$ cat src/rtl/fp_seq_pkg.sv
// Shared types and constants for the FP32 accumulate sequencer.
package fp_seq_pkg;

    localparam int unsigned FP32_W     = 32;
    localparam logic [31:0] FP32_PZERO = 32'h0000_0000;

    // IEEE-754 single-precision field view
    typedef struct packed {
        logic        sign;
        logic [7:0]  exp;
        logic [22:0] man;
    } fp32_t;

    typedef enum logic [0:0] {
        IDLE = 1'b0,
        WAIT = 1'b1
    } state_t;

endpackage

$ cat src/rtl/fp32_accum_wd.sv
// Watchdog counter: counts enabled cycles, flags one cycle before and at LIMIT.
module fp32_accum_wd #(
    parameter int unsigned LIMIT = 15
) (
    input  logic i_clk,
    input  logic i_reset,
    input  logic i_clr,
    input  logic i_en,
    output logic o_pre_c,
    output logic o_expire_c
);

    localparam int unsigned WD_W = $clog2(LIMIT + 1);

    logic [WD_W-1:0] r_wd;

    // Count enabled cycles; holds at LIMIT until cleared
    always_ff @(posedge i_clk) begin
        if (i_reset || i_clr) begin
            r_wd <= '0;
        end else if (i_en && (r_wd != WD_W'(LIMIT))) begin
            r_wd <= r_wd + WD_W'(1);
        end
    end

    assign o_pre_c    = (r_wd == WD_W'(LIMIT - 1));
    assign o_expire_c = (r_wd == WD_W'(LIMIT));

endmodule

$ cat src/rtl/fp32_accum_seq.sv
// Serial FP32 reduction sequencer driving a tagged 2-cycle adder core.
module fp32_accum_seq
    import fp_seq_pkg::*;
#(
    parameter int unsigned ADD_LAT   = 2,
    parameter int unsigned WD_CYCLES = 15,
    parameter int unsigned CNT_W     = 16
) (
    input  logic              i_clk,
    input  logic              i_reset,
    input  logic              i_dval,
    input  logic [FP32_W-1:0] i_din,
    input  logic              i_dlast,
    output logic              o_drdy,
    input  logic              i_abort,
    output logic              o_add_act,
    output logic              o_add_tag,
    output logic [FP32_W-1:0] o_add_a,
    output logic [FP32_W-1:0] o_add_b,
    input  logic              i_add_rdy,
    input  logic              i_add_tago,
    input  logic [FP32_W-1:0] i_add_r,
    output logic [FP32_W-1:0] o_sum,
    output logic              o_sval,
    output logic [CNT_W-1:0]  o_cnt,
    output logic              o_err,
    output logic              o_busy
);

    // Watchdog must outlast the adder latency; clamp if misconfigured
    localparam int unsigned WD_LIMIT = (WD_CYCLES > ADD_LAT) ? WD_CYCLES : ADD_LAT + 1;

    state_t           r_state;
    fp32_t            r_acc;
    fp32_t            r_add_a;
    fp32_t            r_add_b;
    fp32_t            r_sum;
    logic [CNT_W-1:0] r_cnt;
    logic [CNT_W-1:0] r_cnt_out;
    logic             r_last;
    logic             r_etag;
    logic             r_add_act;
    logic             r_add_tag;
    logic             r_sval;
    logic             r_err;

    logic w_wait;
    logic w_accept;
    logic w_match;
    logic w_wd_pre;
    logic w_wd_exp;
    logic w_expire;
    logic w_kill;
    logic w_wd_clr;
    logic w_err_set;

    assign w_wait    = (r_state == WAIT);
    assign o_drdy    = ~i_reset & ~i_abort & (r_state == IDLE);
    assign w_accept  = i_dval & o_drdy;
    assign w_match   = w_wait & i_add_rdy & (i_add_tago == r_etag);
    assign w_expire  = w_wait & w_wd_exp;
    assign w_kill    = i_abort | w_expire;
    assign w_wd_clr  = ~w_wait | w_kill | w_match;
    // ERR is raised one cycle early so it lands on the expiry cycle itself
    assign w_err_set = w_wait & w_wd_pre & ~w_match & ~i_abort;

    fp32_accum_wd #(
        .LIMIT(WD_LIMIT)
    ) u_wd (
        .i_clk      (i_clk),
        .i_reset    (i_reset),
        .i_clr      (w_wd_clr),
        .i_en       (w_wait),
        .o_pre_c    (w_wd_pre),
        .o_expire_c (w_wd_exp)
    );

    // Issue/wait sequencer with accumulator, tag tracking and result capture
    always_ff @(posedge i_clk) begin
        if (i_reset) begin
            r_state   <= IDLE;
            r_acc     <= fp32_t'(FP32_PZERO);
            r_add_a   <= fp32_t'(FP32_PZERO);
            r_add_b   <= fp32_t'(FP32_PZERO);
            r_sum     <= fp32_t'(FP32_PZERO);
            r_cnt     <= '0;
            r_cnt_out <= '0;
            r_last    <= 1'b0;
            r_etag    <= 1'b0;
            r_add_act <= 1'b0;
            r_add_tag <= 1'b0;
            r_sval    <= 1'b0;
            r_err     <= 1'b0;
        end else begin
            r_add_act <= 1'b0;
            r_sval    <= 1'b0;
            r_err     <= w_err_set;
            if (w_kill) begin
                r_state <= IDLE;
                r_acc   <= fp32_t'(FP32_PZERO);
                r_cnt   <= '0;
                r_last  <= 1'b0;
                r_etag  <= ~r_etag;
            end else begin
                case (r_state)
                    IDLE: begin
                        if (w_accept) begin
                            r_add_a   <= r_acc;
                            r_add_b   <= fp32_t'(i_din);
                            r_add_tag <= r_etag;
                            r_add_act <= 1'b1;
                            r_last    <= i_dlast;
                            r_cnt     <= (&r_cnt) ? r_cnt : r_cnt + CNT_W'(1);
                            r_state   <= WAIT;
                        end
                    end
                    WAIT: begin
                        if (w_match) begin
                            r_etag  <= ~r_etag;
                            r_state <= IDLE;
                            if (r_last) begin
                                r_sum     <= fp32_t'(i_add_r);
                                r_cnt_out <= r_cnt;
                                r_sval    <= 1'b1;
                                r_acc     <= fp32_t'(FP32_PZERO);
                                r_cnt     <= '0;
                                r_last    <= 1'b0;
                            end else begin
                                r_acc <= fp32_t'(i_add_r);
                            end
                        end
                    end
                    default: r_state <= IDLE;
                endcase
            end
        end
    end

    assign o_add_act = r_add_act;
    assign o_add_tag = r_add_tag;
    assign o_add_a   = r_add_a;
    assign o_add_b   = r_add_b;
    assign o_sum     = r_sum;
    assign o_sval    = r_sval;
    assign o_cnt     = r_cnt_out;
    assign o_err     = r_err;
    assign o_busy    = (r_state != IDLE);

endmodule

$ cat config.mk
export PLATFORM = ihp-sg13g2
export DESIGN_NAME = fp32_accum_seq
export DESIGN_NICKNAME = d
export VERILOG_FILES = /design/src/rtl/fp_seq_pkg.sv /design/src/rtl/fp32_accum_wd.sv /design/src/rtl/fp32_accum_seq.sv
export SDC_FILE = /design/constraint.sdc
export NUM_CORES = 1
export LEC_CHECK = 0
export ABC_AREA = 1
export BUFFER_PORTS_ARGS = -buffer_cell sg13g2_buf_4
export CAP_MARGIN = 40
export CORE_ASPECT_RATIO = 0.8
export CORE_UTILIZATION = 45
export DETAILED_ROUTE_END_ITERATION = 6
export PLACE_DENSITY_LB_ADDON = 0.2
export RECOVER_POWER = 50
export SYNTH_ARGS = -nofsm -noshare
export SYNTH_HDL_FRONTEND = slang
export SYNTH_SLANG_ARGS = --single-unit
$ cat constraint.sdc
create_clock -name i_clk -period 1.94 [get_ports i_clk]
set_clock_uncertainty 0.1 [all_clocks]
set_input_delay 0.291 -clock i_clk [delete_from_list [all_inputs] [get_ports i_clk]]
set_output_delay 0.291 -clock i_clk [all_outputs]
set_load 0.005 [all_outputs]
==> results.json <==
{
  "outcome": "finished with violations",
  "violations": "fanout limit",
  "wl_metal3_um": 12800,
  "post-place-cells": 1234,
  "fmax_mhz": 575,
  "cp-end-kind": "flop",
  "max_cap_violations": 0,
  "setup_violations": 0,
  "cts_tree": "built",
  "r2r-end": "r_cnt[9]",
  "io_pins": 189,
  "grt_pass1_vias": 6977,
  "p_leak_nw": 771,
  "grt.overflow.total": 0,
  "synthCells": 838,
  "via_per_inst": 5.05,
  "metal2_length_um": 16700,
  "crit_cells": 12,
  "cpMaxStageDelayCell": "dfrbpq_1",
  "clk_pin_slew_worst_paths_ns": 0.03,
  "ff2ff_path_depth": 12,
  "syn_area_per_cell_sq_um": 16.5,
  "final.setup.tns_ns": 0,
  "cp.required_ns": 2.09,
  "r2r_setup_slack_ns": 0.20,
  "track_usage": 0.0891,
  "endpoint": "r_cnt[9]",
  "drtIter0Drc": 266,
  "final.min_clock_period_ns": 1.74,
  "grt_start_max_net_pins": 17,
  "cp_max_fo": 4,
  "r2r_start": "r_cnt[0]",
  "slowest_delay_ns": 0.21,
  "antenna_cells": 0,
  "clock_latency_ns": 0.37,
  "via_count": 6641,
  "grt_first_pass_wirelength_um": 46100,
  "cts-root-buf": "buf_8",
  "drive_above_1_share": 0.112,
  "dp_hpwl_um": 23300,
  "die_area_sq_um": 44400,
  "period_share": 0.897,
  "place.gp.congestion": 0.524,
  "path_common_cell": "nand2_2",
  "fin_nets": 1376,
  "place_area_sq_um": 18200,
  "netlist_area_sq_um": 13900,
  "drcViolationCount": 0,
  "fp.coreArea_sq_um": 30400,
  "drt_pass1_iterations": 4,
  "min_path_type": "in -> reg",
  "maxSlewHeadroom": 0.915,
  "critPathArrivalTime_ns": 1.89,
  "synth.distinct_cells": 26,
  "cts_buffers": 49,
  "finalHoldViolCount": 0,
  "clockBufferDepth": 3,
  "die_w_um": 231,
  "io_buffers": 188,
  "drv_fanout": 1,
  "avgRoutedWirePerCell_um": 22.7,
  "rsz0062_at_grt": "no",
  "synth-seq-area-share": 0.605,
  "htreeDepth": 5,
  "path_delay_family": "simple AND/OR/NAND/NOR gates",
  "drv_slew": 0,
  "tightestPinTransition_ns": 0.213,
  "final_area_sq_um": 20000,
  "start_kind": "flop",
  "worstSetupStartpoint": "r_cnt[0]",
  "p_per_area_nw_per_um2": 449,
  "antenna_found_initial": 0,
  "crit_type": "reg -> reg",
  "taps": 0,
  "crit_buf_inv": 1,
  "final_cell_mix": "dfrbpq_1, tiehi, a21oi_1",
  "synth_seq_cells": 171,
  "wl_um": 29800,
  "die_y_um": 192,
  "fin_cells": 1314,
  "cts.sinks": 171,
  "metal4_length_um": 357,
  "crit_chain": "nand2_2 > nor3_2 > nand4_1 > nor3_2 > nand4_1 > nor3_2 > nand3_1 > nand2_2 > nand2_2 > buf_1 > nand2_2 > nor2b_2",
  "synthToLayoutAreaGrowth_pct": 44.1,
  "totalPowerFinal_mw": 8.96,
  "fin_util": 0.658,
  "ant_nets": 0,
  "rows": 41,
  "ys_warn_count": 1,
  "start_util": 0.456,
  "vdd_ir_drop_max_uv": 9420
}
==> cell usage after synthesis <==
master | count | area (sq um)
or3_1 | 1 | 12.7
nand3_1 | 22 | 200
xnor2_1 | 1 | 14.5
dfrbpq_1 | 171 | 8380
nor4_1 | 1 | 10.9
a21o_1 | 1 | 12.7
nor2_1 | 16 | 116
nand4_1 | 2 | 21.8
nor3_1 | 8 | 72.6
o21ai_1 | 116 | 1050
tiehi | 1 | 7.26
nand2_1 | 75 | 544
nand2b_1 | 3 | 27.2
nor2b_1 | 5 | 45.4
xor2_1 | 1 | 14.5
buf_1 | 58 | 421
inv_1 | 143 | 778
a21oi_1 | 158 | 1430
nand2_2 | 9 | 98.0
nor3_2 | 3 | 49.0
buf_8 | 1 | 23.6
and2_1 | 2 | 18.1
nor2b_2 | 6 | 76.2
buf_2 | 1 | 9.07
a22oi_1 | 1 | 10.8
nand3b_1 | 32 | 406
==> where the power goes <==
group / total (mW) / internal (mW) / switching (mW)
sequential: 4.90 / 4.87 / 0.0242
combinational: 0.438 / 0.213 / 0.225
clock: 3.62 / 2.46 / 1.16
==> area by class of cell <==
| type | instances | area [sq um] |
|---|---|---|
| inverter | 143 | 778 |
| clock buffer | 49 | 1500 |
| timing repair buffer | 306 | 3760 |
| clock inverter | 11 | 59.9 |
| sequential | 171 | 8380 |
| multi-input combinational | 463 | 4240 |
| fill | 1534 | 10400 |
| tie | 171 | 1240 |
==> what timing repair did <==
| action | 4_1_cts | 5_1_grt |
|---|---|---|
| hold endpoints to repair | 17 | 3 |
| hold buffers | 17 | 3 |
| endpoints found under the setup margin | 0 | 1 |
| setup buffers | 0 | 0 |
| gates resized for setup | 0 | 1 |
==> cells by family (layout without fill, tap and decap cells) <==
| group | Yosys count | count (layout) | share of synthesized area |
|---|---|---|---|
| simple gates | 185 | 185 | 0.123 |
| compound gates | 276 | 276 | 0.181 |
| flops | 171 | 171 | 0.605 |
| xor+xnor | 2 | 2 | 0.00210 |
| buf+inv | 203 | 509 | 0.0889 |
| other cells | 1 | 171 | 0.000524 |
==> state kept, by name, indices dropped and copies added (netlist names) <==
name and flops:
r_acc 32, o_sum 32, o_sval 1, o_busy 1, r_etag 1, r_last 1
o_cnt 16, u_wd.r_wd 4, o_add_b 32, o_add_act 1, o_add_a 32, o_add_tag 1
o_err 1, r_cnt 16
==> worst register-to-register path: cells and delay by family, from the launching register on <==
family                 cells  stage delay (ns)
flip-flops                 1             0.21
buffers and inverters      1             0.14
AND/OR/NAND/NOR           11             1.16
==> per-stage QoR <==
step	hold WS, ns	setup WS [ns]
3_5_place_dp	0.181	0.190
5_1_grt	0.00222	0.0235
6_report	0.0189	0.201
3_3_place_gp	0.178	0.222
2_1_floorplan	0.173	0.212
4_1_cts	0.00286	0.185
==> how the worst min path moves through the flow <==
stage,start,endpoint,slack (ns),cells past startpoint
finish,i_add_r[4],r_acc[4],0.02,3
detailed placement,o_add_b[31],o_add_b[31],0.18,2
floorplan,o_add_b[17],o_add_b[17],0.17,2
CTS,i_din[22],o_add_b[22],0.003,3
global placement,o_sum[23],o_sum[23],0.18,2
global route,i_add_r[4],r_acc[4],0.002,3
==> layer usage <==
metal | vias to the layer above | track usage | part of all wire
Metal3 | 65 | 0.144 | 0.43
Metal5 | - | 0 | 0
Metal2 | 2931 | 0.222 | 0.56
Metal1 | 3645 | - | -
Metal4 | 0 | 0 | 0.012
Power figures use the tool's default switching activity.
